$ cat src/rtl/dmem_port_arbiter_if.sv
// Bundle of the three requester ports and the single-port BRAM bus around dmem_port_arbiter.
// The arbiter takes the slave view; the requesters and memory together take the master view.
interface dmem_port_arbiter_if #(
    parameter int ADDR_BITS  = 12,
    parameter int DATA_WIDTH = 32
);
    logic                  s_req;
    logic [3:0]            s_we;
    logic [ADDR_BITS-1:0]  s_addr;
    logic [DATA_WIDTH-1:0] s_wdata;
    logic                  s_gnt;
    logic                  s_rvalid;
    logic [DATA_WIDTH-1:0] s_rdata;

    logic                  v_req;
    logic                  v_we;
    logic [ADDR_BITS-1:0]  v_addr0, v_addr1, v_addr2, v_addr3;
    logic [DATA_WIDTH-1:0] v_wdata0, v_wdata1, v_wdata2, v_wdata3;
    logic                  v_gnt;
    logic                  v_done;
    logic [DATA_WIDTH-1:0] v_rdata0, v_rdata1, v_rdata2, v_rdata3;

    logic                  c_req;
    logic [3:0]            c_we;
    logic [ADDR_BITS-1:0]  c_addr;
    logic [DATA_WIDTH-1:0] c_wdata;
    logic                  c_gnt;
    logic                  c_rvalid;
    logic [DATA_WIDTH-1:0] c_rdata;

    logic [ADDR_BITS-1:0]  mem_addr;
    logic [3:0]            mem_we;
    logic [DATA_WIDTH-1:0] mem_wdata;
    logic [DATA_WIDTH-1:0] mem_rdata;

    modport slave (
        input  s_req, s_we, s_addr, s_wdata,
        output s_gnt, s_rvalid, s_rdata,
        input  v_req, v_we, v_addr0, v_addr1, v_addr2, v_addr3,
        input  v_wdata0, v_wdata1, v_wdata2, v_wdata3,
        output v_gnt, v_done, v_rdata0, v_rdata1, v_rdata2, v_rdata3,
        input  c_req, c_we, c_addr, c_wdata,
        output c_gnt, c_rvalid, c_rdata,
        output mem_addr, mem_we, mem_wdata,
        input  mem_rdata
    );

    modport master (
        output s_req, s_we, s_addr, s_wdata,
        input  s_gnt, s_rvalid, s_rdata,
        output v_req, v_we, v_addr0, v_addr1, v_addr2, v_addr3,
        output v_wdata0, v_wdata1, v_wdata2, v_wdata3,
        input  v_gnt, v_done, v_rdata0, v_rdata1, v_rdata2, v_rdata3,
        output c_req, c_we, c_addr, c_wdata,
        input  c_gnt, c_rvalid, c_rdata,
        input  mem_addr, mem_we, mem_wdata,
        output mem_rdata
    );
endinterface

$ cat src/rtl/dmem_port_arbiter.sv
// Round-robin arbiter for the data memory port: scalar core, 4-lane vector path, protocol window.
// Vector bursts are unrolled into four consecutive single-word accesses.
//
// state  | meaning
// IDLE   | arbitrate; at most one grant per cycle (S/C single access, V lane 0)
// VBURST | issue vector lanes 1..3 from latched address/data; no grants
module dmem_port_arbiter #(
    parameter int ADDR_BITS  = 12,
    parameter int DATA_WIDTH = 32
) (
    input logic                clk,
    input logic                nrst,
    dmem_port_arbiter_if.slave bus
);
    typedef enum logic {IDLE = 1'b0, VBURST = 1'b1} state_t;

    localparam logic [1:0] SRC_S = 2'd0;
    localparam logic [1:0] SRC_V = 2'd1;
    localparam logic [1:0] SRC_C = 2'd2;

    state_t                state, state_nxt;
    logic [1:0]            lane;
    logic [1:0]            last_src;
    logic                  gnt_s, gnt_v, gnt_c;

    logic [ADDR_BITS-1:0]  lat_addr1, lat_addr2, lat_addr3;
    logic [DATA_WIDTH-1:0] lat_wdata1, lat_wdata2, lat_wdata3;
    logic                  lat_we;

    logic                  iss_valid, iss_rd;
    logic [1:0]            iss_src, iss_lane;
    logic                  tag_valid, tag_rd;
    logic [1:0]            tag_src, tag_lane;

    logic [DATA_WIDTH-1:0] stage0, stage1, stage2;
    logic [DATA_WIDTH-1:0] hold0, hold1, hold2, hold3;
    logic                  s_ret, c_ret, v_fin, v_fin_rd;

    always_ff @(posedge clk or negedge nrst) begin
        if (!nrst) state <= IDLE;
        else       state <= state_nxt;
    end

    always_comb begin
        state_nxt = state;
        case (state)
            IDLE:    if (gnt_v) state_nxt = VBURST;
            VBURST:  if (lane == 2'd3) state_nxt = IDLE;
            default: state_nxt = IDLE;
        endcase
    end

    // Grants are held off while reset is asserted so the memory port is quiet immediately.
    always_comb begin
        gnt_s = 1'b0;
        gnt_v = 1'b0;
        gnt_c = 1'b0;
        if (nrst && state == IDLE) begin
            case (last_src)
                SRC_S: begin
                    if (bus.v_req)      gnt_v = 1'b1;
                    else if (bus.c_req) gnt_c = 1'b1;
                    else if (bus.s_req) gnt_s = 1'b1;
                end
                SRC_V: begin
                    if (bus.c_req)      gnt_c = 1'b1;
                    else if (bus.s_req) gnt_s = 1'b1;
                    else if (bus.v_req) gnt_v = 1'b1;
                end
                default: begin
                    if (bus.s_req)      gnt_s = 1'b1;
                    else if (bus.v_req) gnt_v = 1'b1;
                    else if (bus.c_req) gnt_c = 1'b1;
                end
            endcase
        end

        bus.mem_addr  = '0;
        bus.mem_we    = '0;
        bus.mem_wdata = '0;
        iss_valid     = 1'b0;
        iss_rd        = 1'b0;
        iss_src       = SRC_S;
        iss_lane      = 2'd0;
        if (gnt_s) begin
            bus.mem_addr  = bus.s_addr;
            bus.mem_we    = bus.s_we;
            bus.mem_wdata = bus.s_wdata;
            iss_valid     = 1'b1;
            iss_rd        = (bus.s_we == 4'h0);
        end else if (gnt_c) begin
            bus.mem_addr  = bus.c_addr;
            bus.mem_we    = bus.c_we;
            bus.mem_wdata = bus.c_wdata;
            iss_valid     = 1'b1;
            iss_rd        = (bus.c_we == 4'h0);
            iss_src       = SRC_C;
        end else if (gnt_v) begin
            bus.mem_addr  = bus.v_addr0;
            bus.mem_we    = {4{bus.v_we}};
            bus.mem_wdata = bus.v_wdata0;
            iss_valid     = 1'b1;
            iss_rd        = !bus.v_we;
            iss_src       = SRC_V;
        end else if (state == VBURST) begin
            case (lane)
                2'd1: begin
                    bus.mem_addr  = lat_addr1;
                    bus.mem_wdata = lat_wdata1;
                end
                2'd2: begin
                    bus.mem_addr  = lat_addr2;
                    bus.mem_wdata = lat_wdata2;
                end
                default: begin
                    bus.mem_addr  = lat_addr3;
                    bus.mem_wdata = lat_wdata3;
                end
            endcase
            bus.mem_we = {4{lat_we}};
            iss_valid  = 1'b1;
            iss_rd     = !lat_we;
            iss_src    = SRC_V;
            iss_lane   = lane;
        end
    end

    always_ff @(posedge clk or negedge nrst) begin
        if (!nrst) begin
            lane       <= 2'd0;
            last_src   <= SRC_C;
            lat_addr1  <= '0;
            lat_addr2  <= '0;
            lat_addr3  <= '0;
            lat_wdata1 <= '0;
            lat_wdata2 <= '0;
            lat_wdata3 <= '0;
            lat_we     <= 1'b0;
        end else begin
            if (gnt_s)      last_src <= SRC_S;
            else if (gnt_v) last_src <= SRC_V;
            else if (gnt_c) last_src <= SRC_C;

            if (gnt_v) begin
                lane       <= 2'd1;
                lat_addr1  <= bus.v_addr1;
                lat_addr2  <= bus.v_addr2;
                lat_addr3  <= bus.v_addr3;
                lat_wdata1 <= bus.v_wdata1;
                lat_wdata2 <= bus.v_wdata2;
                lat_wdata3 <= bus.v_wdata3;
                lat_we     <= bus.v_we;
            end else if (state == VBURST) begin
                lane <= lane + 2'd1;
            end
        end
    end

    // The tag follows each access by one cycle, matching the BRAM read latency.
    always_ff @(posedge clk or negedge nrst) begin
        if (!nrst) begin
            tag_valid <= 1'b0;
            tag_rd    <= 1'b0;
            tag_src   <= SRC_S;
            tag_lane  <= 2'd0;
        end else begin
            tag_valid <= iss_valid;
            tag_rd    <= iss_rd;
            tag_src   <= iss_src;
            tag_lane  <= iss_lane;
        end
    end

    // Lanes 0..2 are staged so the visible vector result only changes on v_done.
    always_ff @(posedge clk or negedge nrst) begin
        if (!nrst) begin
            stage0 <= '0;
            stage1 <= '0;
            stage2 <= '0;
            hold0  <= '0;
            hold1  <= '0;
            hold2  <= '0;
            hold3  <= '0;
        end else if (tag_valid && tag_rd && tag_src == SRC_V) begin
            case (tag_lane)
                2'd0: stage0 <= bus.mem_rdata;
                2'd1: stage1 <= bus.mem_rdata;
                2'd2: stage2 <= bus.mem_rdata;
                default: begin
                    hold0 <= stage0;
                    hold1 <= stage1;
                    hold2 <= stage2;
                    hold3 <= bus.mem_rdata;
                end
            endcase
        end
    end

    assign s_ret    = tag_valid && tag_rd && (tag_src == SRC_S);
    assign c_ret    = tag_valid && tag_rd && (tag_src == SRC_C);
    assign v_fin    = tag_valid && (tag_src == SRC_V) && (tag_lane == 2'd3);
    assign v_fin_rd = v_fin && tag_rd;

    assign bus.s_gnt    = gnt_s;
    assign bus.c_gnt    = gnt_c;
    assign bus.v_gnt    = gnt_v;
    assign bus.s_rvalid = s_ret;
    assign bus.c_rvalid = c_ret;
    assign bus.s_rdata  = s_ret ? bus.mem_rdata : '0;
    assign bus.c_rdata  = c_ret ? bus.mem_rdata : '0;
    assign bus.v_done   = v_fin;
    assign bus.v_rdata0 = v_fin_rd ? stage0 : hold0;
    assign bus.v_rdata1 = v_fin_rd ? stage1 : hold1;
    assign bus.v_rdata2 = v_fin_rd ? stage2 : hold2;
    assign bus.v_rdata3 = v_fin_rd ? bus.mem_rdata : hold3;
endmodule

$ cat src/flat_wrapper.sv
// flat-port wrapper written by rule: the top's interface ports become plain ports
module dmem_port_arbiter_flat 
#(
    parameter int ADDR_BITS  = 12,
    parameter int DATA_WIDTH = 32
)
  (clk, nrst, bus_s_req, bus_s_we, bus_s_addr, bus_s_wdata, bus_s_gnt, bus_s_rvalid, bus_s_rdata, bus_v_req, bus_v_we, bus_v_addr0, bus_v_addr1, bus_v_addr2, bus_v_addr3, bus_v_wdata0, bus_v_wdata1, bus_v_wdata2, bus_v_wdata3, bus_v_gnt, bus_v_done, bus_v_rdata0, bus_v_rdata1, bus_v_rdata2, bus_v_rdata3, bus_c_req, bus_c_we, bus_c_addr, bus_c_wdata, bus_c_gnt, bus_c_rvalid, bus_c_rdata, bus_mem_addr, bus_mem_we, bus_mem_wdata, bus_mem_rdata);
  dmem_port_arbiter_if #(.ADDR_BITS(ADDR_BITS), .DATA_WIDTH(DATA_WIDTH)) bus_i ();
  input logic clk;
  input logic nrst;
  input wire logic [$bits(bus_i.s_req)-1:0] bus_s_req;
  input wire logic [$bits(bus_i.s_we)-1:0] bus_s_we;
  input wire logic [$bits(bus_i.s_addr)-1:0] bus_s_addr;
  input wire logic [$bits(bus_i.s_wdata)-1:0] bus_s_wdata;
  output wire logic [$bits(bus_i.s_gnt)-1:0] bus_s_gnt;
  output wire logic [$bits(bus_i.s_rvalid)-1:0] bus_s_rvalid;
  output wire logic [$bits(bus_i.s_rdata)-1:0] bus_s_rdata;
  input wire logic [$bits(bus_i.v_req)-1:0] bus_v_req;
  input wire logic [$bits(bus_i.v_we)-1:0] bus_v_we;
  input wire logic [$bits(bus_i.v_addr0)-1:0] bus_v_addr0;
  input wire logic [$bits(bus_i.v_addr1)-1:0] bus_v_addr1;
  input wire logic [$bits(bus_i.v_addr2)-1:0] bus_v_addr2;
  input wire logic [$bits(bus_i.v_addr3)-1:0] bus_v_addr3;
  input wire logic [$bits(bus_i.v_wdata0)-1:0] bus_v_wdata0;
  input wire logic [$bits(bus_i.v_wdata1)-1:0] bus_v_wdata1;
  input wire logic [$bits(bus_i.v_wdata2)-1:0] bus_v_wdata2;
  input wire logic [$bits(bus_i.v_wdata3)-1:0] bus_v_wdata3;
  output wire logic [$bits(bus_i.v_gnt)-1:0] bus_v_gnt;
  output wire logic [$bits(bus_i.v_done)-1:0] bus_v_done;
  output wire logic [$bits(bus_i.v_rdata0)-1:0] bus_v_rdata0;
  output wire logic [$bits(bus_i.v_rdata1)-1:0] bus_v_rdata1;
  output wire logic [$bits(bus_i.v_rdata2)-1:0] bus_v_rdata2;
  output wire logic [$bits(bus_i.v_rdata3)-1:0] bus_v_rdata3;
  input wire logic [$bits(bus_i.c_req)-1:0] bus_c_req;
  input wire logic [$bits(bus_i.c_we)-1:0] bus_c_we;
  input wire logic [$bits(bus_i.c_addr)-1:0] bus_c_addr;
  input wire logic [$bits(bus_i.c_wdata)-1:0] bus_c_wdata;
  output wire logic [$bits(bus_i.c_gnt)-1:0] bus_c_gnt;
  output wire logic [$bits(bus_i.c_rvalid)-1:0] bus_c_rvalid;
  output wire logic [$bits(bus_i.c_rdata)-1:0] bus_c_rdata;
  output wire logic [$bits(bus_i.mem_addr)-1:0] bus_mem_addr;
  output wire logic [$bits(bus_i.mem_we)-1:0] bus_mem_we;
  output wire logic [$bits(bus_i.mem_wdata)-1:0] bus_mem_wdata;
  input wire logic [$bits(bus_i.mem_rdata)-1:0] bus_mem_rdata;
  assign bus_i.s_req = bus_s_req;
  assign bus_i.s_we = bus_s_we;
  assign bus_i.s_addr = bus_s_addr;
  assign bus_i.s_wdata = bus_s_wdata;
  assign bus_s_gnt = bus_i.s_gnt;
  assign bus_s_rvalid = bus_i.s_rvalid;
  assign bus_s_rdata = bus_i.s_rdata;
  assign bus_i.v_req = bus_v_req;
  assign bus_i.v_we = bus_v_we;
  assign bus_i.v_addr0 = bus_v_addr0;
  assign bus_i.v_addr1 = bus_v_addr1;
  assign bus_i.v_addr2 = bus_v_addr2;
  assign bus_i.v_addr3 = bus_v_addr3;
  assign bus_i.v_wdata0 = bus_v_wdata0;
  assign bus_i.v_wdata1 = bus_v_wdata1;
  assign bus_i.v_wdata2 = bus_v_wdata2;
  assign bus_i.v_wdata3 = bus_v_wdata3;
  assign bus_v_gnt = bus_i.v_gnt;
  assign bus_v_done = bus_i.v_done;
  assign bus_v_rdata0 = bus_i.v_rdata0;
  assign bus_v_rdata1 = bus_i.v_rdata1;
  assign bus_v_rdata2 = bus_i.v_rdata2;
  assign bus_v_rdata3 = bus_i.v_rdata3;
  assign bus_i.c_req = bus_c_req;
  assign bus_i.c_we = bus_c_we;
  assign bus_i.c_addr = bus_c_addr;
  assign bus_i.c_wdata = bus_c_wdata;
  assign bus_c_gnt = bus_i.c_gnt;
  assign bus_c_rvalid = bus_i.c_rvalid;
  assign bus_c_rdata = bus_i.c_rdata;
  assign bus_mem_addr = bus_i.mem_addr;
  assign bus_mem_we = bus_i.mem_we;
  assign bus_mem_wdata = bus_i.mem_wdata;
  assign bus_i.mem_rdata = bus_mem_rdata;
  dmem_port_arbiter #(.ADDR_BITS(ADDR_BITS), .DATA_WIDTH(DATA_WIDTH)) u_core (.clk(clk), .nrst(nrst), .bus(bus_i));
endmodule
$ cat config.mk
export PLATFORM = asap7
export DESIGN_NAME = dmem_port_arbiter_flat
export DESIGN_NICKNAME = d
export VERILOG_FILES = /design/src/rtl/dmem_port_arbiter_if.sv /design/src/rtl/dmem_port_arbiter.sv /design/src/flat_wrapper.sv
export SDC_FILE = /design/constraint.sdc
export NUM_CORES = 1
export LEC_CHECK = 0
export ABC_CLOCK_PERIOD_IN_PS = 766
export BUFFER_PORTS_ARGS = -buffer_cell BUFx2_ASAP7_75t_R
export CORE_MARGIN = 1
export CORE_UTILIZATION = 35
export CORNER = WC
export CTS_CLUSTER_SIZE = 24
export DETAILED_ROUTE_END_ITERATION = 16
export GPL_TIMING_DRIVEN = 0
export PLACE_DENSITY_LB_ADDON = 0.12
export SKIP_CTS_REPAIR_TIMING = 1
export SKIP_LAST_GASP = 1
export SLEW_MARGIN = 10
export SYNTH_ARGS = -nofsm -noshare
export SYNTH_HDL_FRONTEND = slang
export SYNTH_SLANG_ARGS = --single-unit
$ cat constraint.sdc
# times in ps, capacitances in fF
create_clock -name clk -period 766 [get_ports clk]
set_clock_uncertainty 10 [all_clocks]
set_input_delay 229.8 -clock clk [delete_from_list [all_inputs] [get_ports clk]]
set_output_delay 229.8 -clock clk [all_outputs]
set_load 1 [all_outputs]
==> results of run 1 <==
==> power by group through the flow <==
stage / clock network, W / registers, W / logic, W
6_report: 0.000356 / 0.000779 / 0.000851
5_1_grt: 0.000375 / 0.000790 / 0.000890
4_1_cts: 0.000361 / 0.000772 / 0.000793
3_5_place_dp: 0 / 0.000779 / 0.000788
3_3_place_gp: 0 / 0.000784 / 0.000779
2_1_floorplan: 0 / 0.000765 / 0.000561
==> metrics by stage <==
stage | cell area, um2 | setup TNS [ps]
CTS | 337 | -18979
floorplan | 277 | 0
finish | 361 | -7501
global placement | 325 | -505070
global route | 361 | -10224
detailed placement | 328 | -9547
==> worst paths after layout <==
path	from	endpoint	slack [ps]	cells past startpoint
min reg2reg	u_core.hold2[24]	u_core.hold2[24]	69	1
max reg2reg	u_core.last_src[1]	u_core.lat_wdata1[2]	239	9
max	nrst	bus_mem_addr[11]	-96	10
max in group asynchronous	nrst	u_core.lat_wdata2[3]	414	3
min	nrst	u_core.hold1[29]	60	1
min in group clk	u_core.hold2[24]	u_core.hold2[24]	69	1
==> state kept, by name (all words and copies together) (netlist names), 12 cells and up <==
| name | flops |
|---|---|
| u_core.stage1 | 32 |
| u_core.lat_addr1 | 12 |
| u_core.stage2 | 32 |
| u_core.hold0 | 32 |
| u_core.hold1 | 32 |
| u_core.lat_wdata1 | 32 |
| u_core.stage0 | 32 |
| u_core.hold2 | 32 |
| u_core.lat_addr2 | 12 |
| u_core.lat_wdata2 | 32 |
| u_core.lat_wdata3 | 32 |
| u_core.hold3 | 32 |
| u_core.lat_addr3 | 12 |
==> area by class of cell <==
type / count / share of cell area, %
flip-flops and latches: 368 / 38.6
repair buffers: 694 / 16.6
plain buffers: 128 / 4.04
tie cells: 368 / 4.45
clock inverters: 5 / 0.210
multi-input cells: 1135 / 30.8
repair inverters: 2 / 0.0403
well taps: 251 / 2.02
clock buffers: 36 / 2.47
inverters: 59 / 0.742
==> per-layer routing <==
metal | global-route usage [%] | part of all wire (%) | vias up | wire [um]
M1 | - | - | 7518 | -
M2 | 24.4 | 34 | 12100 | 3000
M3 | 23.3 | 49 | 1578 | 4300
M4 | 4.47 | 11 | 340 | 980
M5 | 3.13 | 4.9 | 2 | 430
M6 | 0 | 0 | 0 | 0
M7 | 0 | 0 | - | 0
==> kinds of logic after synthesis <==
| kind of cell | after synthesis |
|---|---|
| AOI/OAI and AO/OA | 548 |
| xor gates and xnor gates | 1 |
| buffers and inverters | 191 |
| DFF | 368 |
| other | 1 |
| and+or+nand+nor | 586 |
==> synth_stat cells, types with 4 or more instances <==
library cell,n,area (um2)
NAND2x1_ASAP7_75t_R,46,4.02
OR2x2_ASAP7_75t_R,4,0.350
AO32x1_ASAP7_75t_R,26,3.03
BUFx4f_ASAP7_75t_R,12,1.40
BUFx6f_ASAP7_75t_R,7,1.02
INVx1_ASAP7_75t_R,58,2.54
BUFx2_ASAP7_75t_R,89,6.49
AO21x1_ASAP7_75t_R,331,29.0
AND2x2_ASAP7_75t_R,209,18.3
BUFx3_ASAP7_75t_R,24,2.10
DFFASRHQNx1_ASAP7_75t_R,368,140
AO221x1_ASAP7_75t_R,45,6.56
AND3x1_ASAP7_75t_R,24,2.10
OR3x1_ASAP7_75t_R,25,2.19
OA211x2_ASAP7_75t_R,45,5.25
NOR2x1_ASAP7_75t_R,265,23.2
AOI21x1_ASAP7_75t_R,98,11.4
==> metrics.cfg, run 1 <==
[logic_synthesis]
synth_area_per_cell_um2=0.154
async_flop_share_pct=100
synth_simple_gate_area_share_pct=19.9
syn_area_um2=261
synth_xor_area_share_pct=0.0615
fraction_of_the_yosys_area_taken_by_sequential_cells_pct=53.5
ys_ff_latch=368
synth_cell_types=30
synth_cells=1695
synth_compound_area_share_pct=21.3
synth_flop_cell=DFFASRHQNx1_ASAP7_75t_R
synth_comb_area_leader=compound AO/OA/AOI/OAI gates
synthesis.yosys.warnings=1
yosys.area_share.adder_pct=0

[cells_and_area]
finish.cell_count_without_fillers=3046
nets=3089
final_util_pct=49.2
layout_common_cells=BUFx2_ASAP7_75t_R, DFFASRHQNx1_ASAP7_75t_R, TIEHIx1_ASAP7_75t_R
area_delta_synth_final_pct=38.7
area.sequential_um2=140
fillers=3808
mostFrequentLayoutCell=BUFx2_ASAP7_75t_R
drive_above_1_share_pct=41.1
antenna_cells_inserted=0
multiInputGateArea_um2=112

[sta]
maxClockFrequency_mhz=1160
relSlewSlack_pct=51.2
hold_violations=0
fin_crit_ps=862
timing.final.ws_setup_ps=-95.8
finalCritPeriodShare_pct=113
final.hold.worst_slack_ps=59.9
worst_slew_pin_slew_ps=156
timing_max_transition_violations_final=0
total_of_endpoints_with_negative_setup_slack_in_the_final_report=168
rsz0062_at_grt=yes

[setup_path]
critPathMaxFanout=6
critical_path_required_ps=526
path_buf_inv=6
crit_slowest_cell=AO221x1_ASAP7_75t_R
worst_ep_arrival_time_ps=622
crit_path_max_incr_delay_ps=54
worst_path_dominant_cell_family=buffers and inverters
start_kind=input port
setup.worst_path.end_class=primary output
cp_class=input port to primary output
worstPathCellList=BUFx12f -> BUFx16f -> BUFx24 -> AND3x4 -> NAND2x2 -> INVx5 -> BUFx12f -> AO221x1 -> AO221x1 -> BUFx3

[pwr]
p_comb_share_pct=42.9
power_frac_clock_pct=17.9
total_power_w=0.00199
power.density_cell_area_mw_per_mm2=5500
power.ir.vdd_worst_uv=3480
leakagePower_nw=4870
share_of_total_power_consumed_by_net_switching_pct=34.4
netSwitchingPower_w=0.000683
power.internal_w=0.00130
sequentialPowerShare_pct=39.2

[grt]
overflow=0
groute.usage.overall_pct=11.3
grt_pass1_vias=19200
grt_start_max_net_pins=60
grt_pass1_wl_um=11900

[die]
floorplan.initialDensity_pct=35.5
i_o_pin_count=556
fp.dieH_um=29.3
die_span_x_um=29.3
placementRows=100
fp.coreArea_um2=735
die_outline_area_um2=858

[routing]
routed_via_density=7.06
vias=21500
routed_wire_length_per_instance_um=2.86
drt.antenna.violating_nets=0
drtIter0Drc=463
remaining_drc_errors=0
dr.pass1.iters=4
wl_um=8710

[status]
outcome=complete, but fails checks
failing_checks=setup timing

[place]
preCtsSetupSlack_ps=-221
placement.io_buffers=555
place.gp.congestion=0.593
instance_count_after_placement_with_tap_cells_included=2875
post-dp-hpwl_um=6530

[clocking]
cts.root.buffer_cell=BUFx8_ASAP7_75t_R
clk_pin_slew_ps=23
tritoncts_clock_tree=done
cts.path.max_buffers=3
clk_latency_ps=141
numCtsBuffers=23
htree_num_levels=1
clock_sink_count=368

[run]
max_cap_viol_count=0

[hold_path]
worstHoldPathType=input port to async pin

No activity file was read; power rests on OpenSTA's default activity.
==> run 2: changes to the inputs <==
--- a/config.mk
+++ b/config.mk
@@ -14,6 +14,7 @@
 export DETAILED_ROUTE_END_ITERATION = 16
 export GPL_TIMING_DRIVEN = 0
 export PLACE_DENSITY_LB_ADDON = 0.12
+export REMOVE_ABC_BUFFERS = 1
 export SKIP_CTS_REPAIR_TIMING = 1
 export SKIP_LAST_GASP = 1
 export SLEW_MARGIN = 10
==> run 2 against run 1 <==
  * The flow still finishes with violations (setup timing)
  * Clock power hardly changed
  * First-iteration DRC count up 8.0%
  * Register-to-register slack lost 54 ps
  * Sequential cell count is the same
  * Core utilization grew 2.7 points
  * Non-clock buffer count increased by 87
  * Via count shrank 1.9%
  * Routed wire length shrank 11%
  * Maximum frequency shrank 3.0%
  * Sequential share of layout area down 2.0 points
  * Largest cell class unchanged
==> metrics.cfg, run 2 (synthesized netlist as in run 1, its figures left out) <==
[status]
outcome=complete, but fails checks
failing_checks=setup timing

[sta]
finalCritPeriodShare_pct=116
relSlewSlack_pct=38.0
timing_max_transition_violations_final=0
timing.final.ws_setup_ps=-122
hold_violations=0
rsz0062_at_grt=yes
maxClockFrequency_mhz=1130
total_of_endpoints_with_negative_setup_slack_in_the_final_report=179
worst_slew_pin_slew_ps=198
fin_crit_ps=888
final.hold.worst_slack_ps=66.3

[setup_path]
setup.worst_path.end_class=primary output
critPathMaxFanout=8
worst_ep_arrival_time_ps=649
worstPathCellList=BUFx16f -> BUFx24 -> AND3x4 -> NAND2x2 -> BUFx12f -> CKINVDCx16 -> BUFx24 -> BUFx24 -> AO221x1 -> AO221x1 -> BUFx3
crit_slowest_cell=AO221x1_ASAP7_75t_R
cp_class=input port to primary output
start_kind=input port
critical_path_required_ps=526
crit_path_max_incr_delay_ps=54
critical-path-top-cell-by-count=BUFx24_ASAP7_75t_R

[die]
floorplan.initialDensity_pct=35.5
i_o_pin_count=556
placementRows=100
fp.coreArea_um2=735
fp.dieH_um=29.3
die_span_x_um=29.3
die_outline_area_um2=858

[grt]
grt_start_max_net_pins=80
groute.usage.overall_pct=9.23
grt_pass1_vias=18200
grt_pass1_wl_um=10300
overflow=0

[routing]
drt.antenna.violating_nets=0
dr.pass1.iters=5
remaining_drc_errors=0
routed_via_density=6.72
wl_um=7760
vias=21100
drtIter0Drc=500
routed_wire_length_per_instance_um=2.47

[place]
post-dp-hpwl_um=5160
place.gp.congestion=0.554
post_dp_cell_area_um2=331
placement.io_buffers=555

[cells_and_area]
finish.instance_area_um2=381
antenna_cells_inserted=0
layout_common_cells=BUFx2_ASAP7_75t_R, DFFASRHQNx1_ASAP7_75t_R, TIEHIx1_ASAP7_75t_R
mostFrequentLayoutCell=BUFx2_ASAP7_75t_R
drive_above_1_share_pct=43.2
nets=3180
area_delta_synth_final_pct=46.2
fillers=3883

[run]
max_cap_viol_count=0

[pwr]
leakagePower_nw=5560
power.ir.vdd_worst_uv=2850
power.density_cell_area_mw_per_mm2=5400

[hold_path]
worstHoldPathType=input port to async pin

[clocking]
clk_latency_ps=142
clk_pin_slew_ps=23
tritoncts_clock_tree=done
clock_sink_count=368
htree_num_levels=1
cts.path.max_buffers=3
numCtsBuffers=23
cts.root.buffer_cell=BUFx8_ASAP7_75t_R

-- run 2: power breakdown --
group	switching, W	leakage (nW)	internal (W)
Sequential	0.000119	761	0.000655
Clock	0.000163	198	0.000190
Combinational	0.000391	4600	0.000534
Total	0.000673	5560	0.00138
-- run 2: critical path, delay by kind of cell --
kind | cells | cell delay, ps
simple gates | 2 | 70
compound gates | 2 | 107
buf+inv | 7 | 224
-- run 2: area by class of cell --
| class | count | area (um2) | area share, % |
|---|---|---|---|
| tap | 251 | 7.32 | 1.92 |
| clock buffer | 35 | 8.69 | 2.28 |
| timing repair buffer | 909 | 93.9 | 24.7 |
| inverter | 59 | 3.00 | 0.788 |
| tie | 368 | 16.1 | 4.22 |
| multi-input combinational | 1139 | 111 | 29.2 |
| timing repair inverter | 2 | 0.233 | 0.0612 |
| sequential | 368 | 140 | 36.6 |
| clock inverter | 7 | 0.962 | 0.253 |
-- run 2: path summary, 6_finish.rpt --
| kind | from | to | slack, ps | depth (start not counted) |
|---|---|---|---|---|
| setup / recovery | nrst | bus_mem_wdata[4] | -122 | 11 |
| hold / removal | nrst | u_core.stage1[3] | 66 | 1 |
| setup reg to reg | u_core.last_src[1] | u_core.lat_wdata3[9] | 185 | 12 |
| hold reg to reg | u_core.hold1[27] | u_core.hold1[27] | 69 | 1 |
| max in group asynchronous | nrst | u_core.lat_wdata3[17] | 353 | 4 |
| min in group clk | u_core.hold1[27] | u_core.hold1[27] | 69 | 1 |
-- run 2: per-layer routing --
metal  part of all wire [%]  wire length (um)  track usage, %  vias to the layer above
M1                        -                 -               -                     7706
M2                       37              2860            21.6                    11800
M3                       46              3570            16.9                     1322
M4                       12               945            4.54                      302
M5                      4.8               376            2.77                        6
M6                    0.026                 2               0                        0
M7                        0                 0               0                        -
-- run 2: per-stage QoR --
stage / TNS, ps / worst slack, ps / total power [W] / std cells / util [%]
floorplan: -75191 / -734 / 0.00131 / 1930 / -
global placement: -696782 / -2275 / 0.00149 / 2736 / 42.7
detailed placement: -43717 / -469 / 0.00156 / 2835 / 45.0
CTS: -38614 / -479 / 0.00192 / 2877 / 46.4
global route: -12098 / -133 / 0.00213 / 3138 / 51.8
finish: -8702 / -122 / 0.00206 / 3138 / 51.8
==> run 3: changes to the inputs <==
--- a/config.mk
+++ b/config.mk
@@ -12,7 +12,6 @@
 export CORNER = WC
 export CTS_CLUSTER_SIZE = 24
 export DETAILED_ROUTE_END_ITERATION = 16
-export GPL_TIMING_DRIVEN = 0
 export PLACE_DENSITY_LB_ADDON = 0.12
 export REMOVE_ABC_BUFFERS = 1
 export SKIP_CTS_REPAIR_TIMING = 1
==> run 3 against run 2 <==
  * Combinational power decreased by 12%
  * The run still ends with setup timing unresolved
  * Setup slack improved by 76 ps
  * Global-route usage increased by 0.17 points
  * Hold slack improved by 2.8 ps
  * Register-to-register slack improved by 29 ps
  * Maximum frequency increased by 9.3%
  * Critical path depth decreased by 4
  * Routed wire length decreased by 3.6%
==> metrics.cfg, run 3 (synthesized netlist as in run 1, its figures left out) <==
[cells_and_area]
fillers=3781
mostFrequentLayoutCell=BUFx2_ASAP7_75t_R
layout_common_cells=BUFx2_ASAP7_75t_R, DFFASRHQNx1_ASAP7_75t_R, TIEHIx1_ASAP7_75t_R
area.sequential_um2=140
finish.cell_count_without_fillers=2995
final_util_pct=48.5
antenna_cells_inserted=0
drive_above_1_share_pct=40.1
finish.instance_area_um2=357
nets=3039
multiInputGateArea_um2=111
area_delta_synth_final_pct=36.8

[place]
post_dp_cell_area_um2=321
placement.io_buffers=555
post-dp-hpwl_um=5030
instance_count_after_placement_with_tap_cells_included=2808
place.gp.congestion=0.570

[clocking]
cts.root.buffer_cell=BUFx8_ASAP7_75t_R
htree_num_levels=1
clk_latency_ps=135
tritoncts_clock_tree=done
clock_sink_count=368
cts.path.max_buffers=3
numCtsBuffers=23
clk_pin_slew_ps=23

[status]
outcome=complete, but fails checks
failing_checks=setup timing

[sta]
total_of_endpoints_with_negative_setup_slack_in_the_final_report=176
timing.final.ws_setup_ps=-46.7
final.hold.worst_slack_ps=69.0
timing_max_transition_violations_final=0
hold_violations=0
relSlewSlack_pct=28.8
maxClockFrequency_mhz=1230
finalCritPeriodShare_pct=106
fin_crit_ps=813
fin_setup_tns_ps=-4017
worst_slew_pin_slew_ps=228
rsz0062_at_grt=yes

[grt]
grt_pass1_wl_um=10500
overflow=0
grt_pass1_vias=18000
groute.usage.overall_pct=9.41
grt_start_max_net_pins=78

[die]
fp.coreArea_um2=735
placementRows=100
i_o_pin_count=556
die_outline_area_um2=858
floorplan.initialDensity_pct=35.5
die_span_x_um=29.3
fp.dieH_um=29.3

[routing]
m2Wirelength_um=2910
drt.antenna.violating_nets=0
drtIter0Drc=545
wl_um=7480
routed_wire_length_per_instance_um=2.50
vias=20400
route.m4.wl_um=921
dr.pass1.iters=4
routed_via_density=6.82
remaining_drc_errors=0
detailroute.wirelength.m3_um=3310

[pwr]
power.ir.vdd_worst_uv=2530
power.density_cell_area_mw_per_mm2=5440
leakagePower_nw=4760

[setup_path]
critical_path_required_ps=526
reg2reg_slack_ps=214
rr_startpoint=u_core.state
worst_ep_arrival_time_ps=573
cp_class=register to primary output
start_kind=register
timing.rr.end=u_core.lat_addr3[0]
setup.worst_path.end_class=primary output
critPathMaxFanout=15
reg2reg_depth=9

[hold_path]
holdPathEnd=u_core.hold0[14]
hold-path-cell-count=1
origin_of_the_worst_min_delay_path=u_core.hold0[14]
worstHoldPathType=register to register

[run]
max_cap_viol_count=0

-- run 3: worst max-delay path by stage --
stage	end	cells past startpoint	slack (ps)	from
detailed placement	bus_mem_addr[11]	9	-20	bus_s_req
global route	bus_mem_addr[4]	7	-70	u_core.state
global placement	bus_mem_addr[11]	9	-18	bus_s_req
CTS	bus_v_rdata1[0]	6	-81	u_core.tag_src[0]
finish	bus_mem_addr[4]	7	-47	u_core.state
floorplan	bus_mem_addr[10]	4	-734	u_core.lane[0]
-- run 3: per-stage QoR --
stage          setup WS (ps)  power (W)
4_1_cts                -80.6    0.00188
2_1_floorplan           -734    0.00131
3_3_place_gp           -18.3    0.00152
5_1_grt                -69.7    0.00201
6_report               -46.7    0.00194
3_5_place_dp           -19.8    0.00153
-- run 3: per-layer routing --
layer / GRT usage, % / share of wire, % / up-vias
M7: 0 / 0 / -
M6: 0 / 0 / 0
M5: 2.80 / 4.6 / 2
M4: 4.58 / 12 / 291
M3: 16.8 / 44 / 1312
M2: 22.6 / 39 / 11400
M1: - / - / 7418
-- run 3: power by group --
part	total, W	internal, W	switching [W]
clock	0.000350	0.000191	0.000159
combinational	0.000816	0.000444	0.000369
sequential	0.000775	0.000655	0.000119
-- run 3: area by class of cell --
cell class,count,area share [%]
sequential,368,39.1
multi-input combinational,1136,31.0
timing repair buffer,772,19.9
tie,368,4.51
clock buffer,35,2.49
tap,251,2.05
inverter,59,0.773
clock inverter,5,0.180
timing repair inverter,1,0.0245
-- run 3: worst max-delay path, cell delays in order (launching register included) --
cell	delay, ps
DFFASRHQNx1_ASAP7_75t_R	106
BUFx2_ASAP7_75t_R	42
NOR2x1_ASAP7_75t_R	29
BUFx4_ASAP7_75t_R	71
OA211x2_ASAP7_75t_R	64
AO221x1_ASAP7_75t_R	48
AO221x1_ASAP7_75t_R	46
BUFx2_ASAP7_75t_R	31
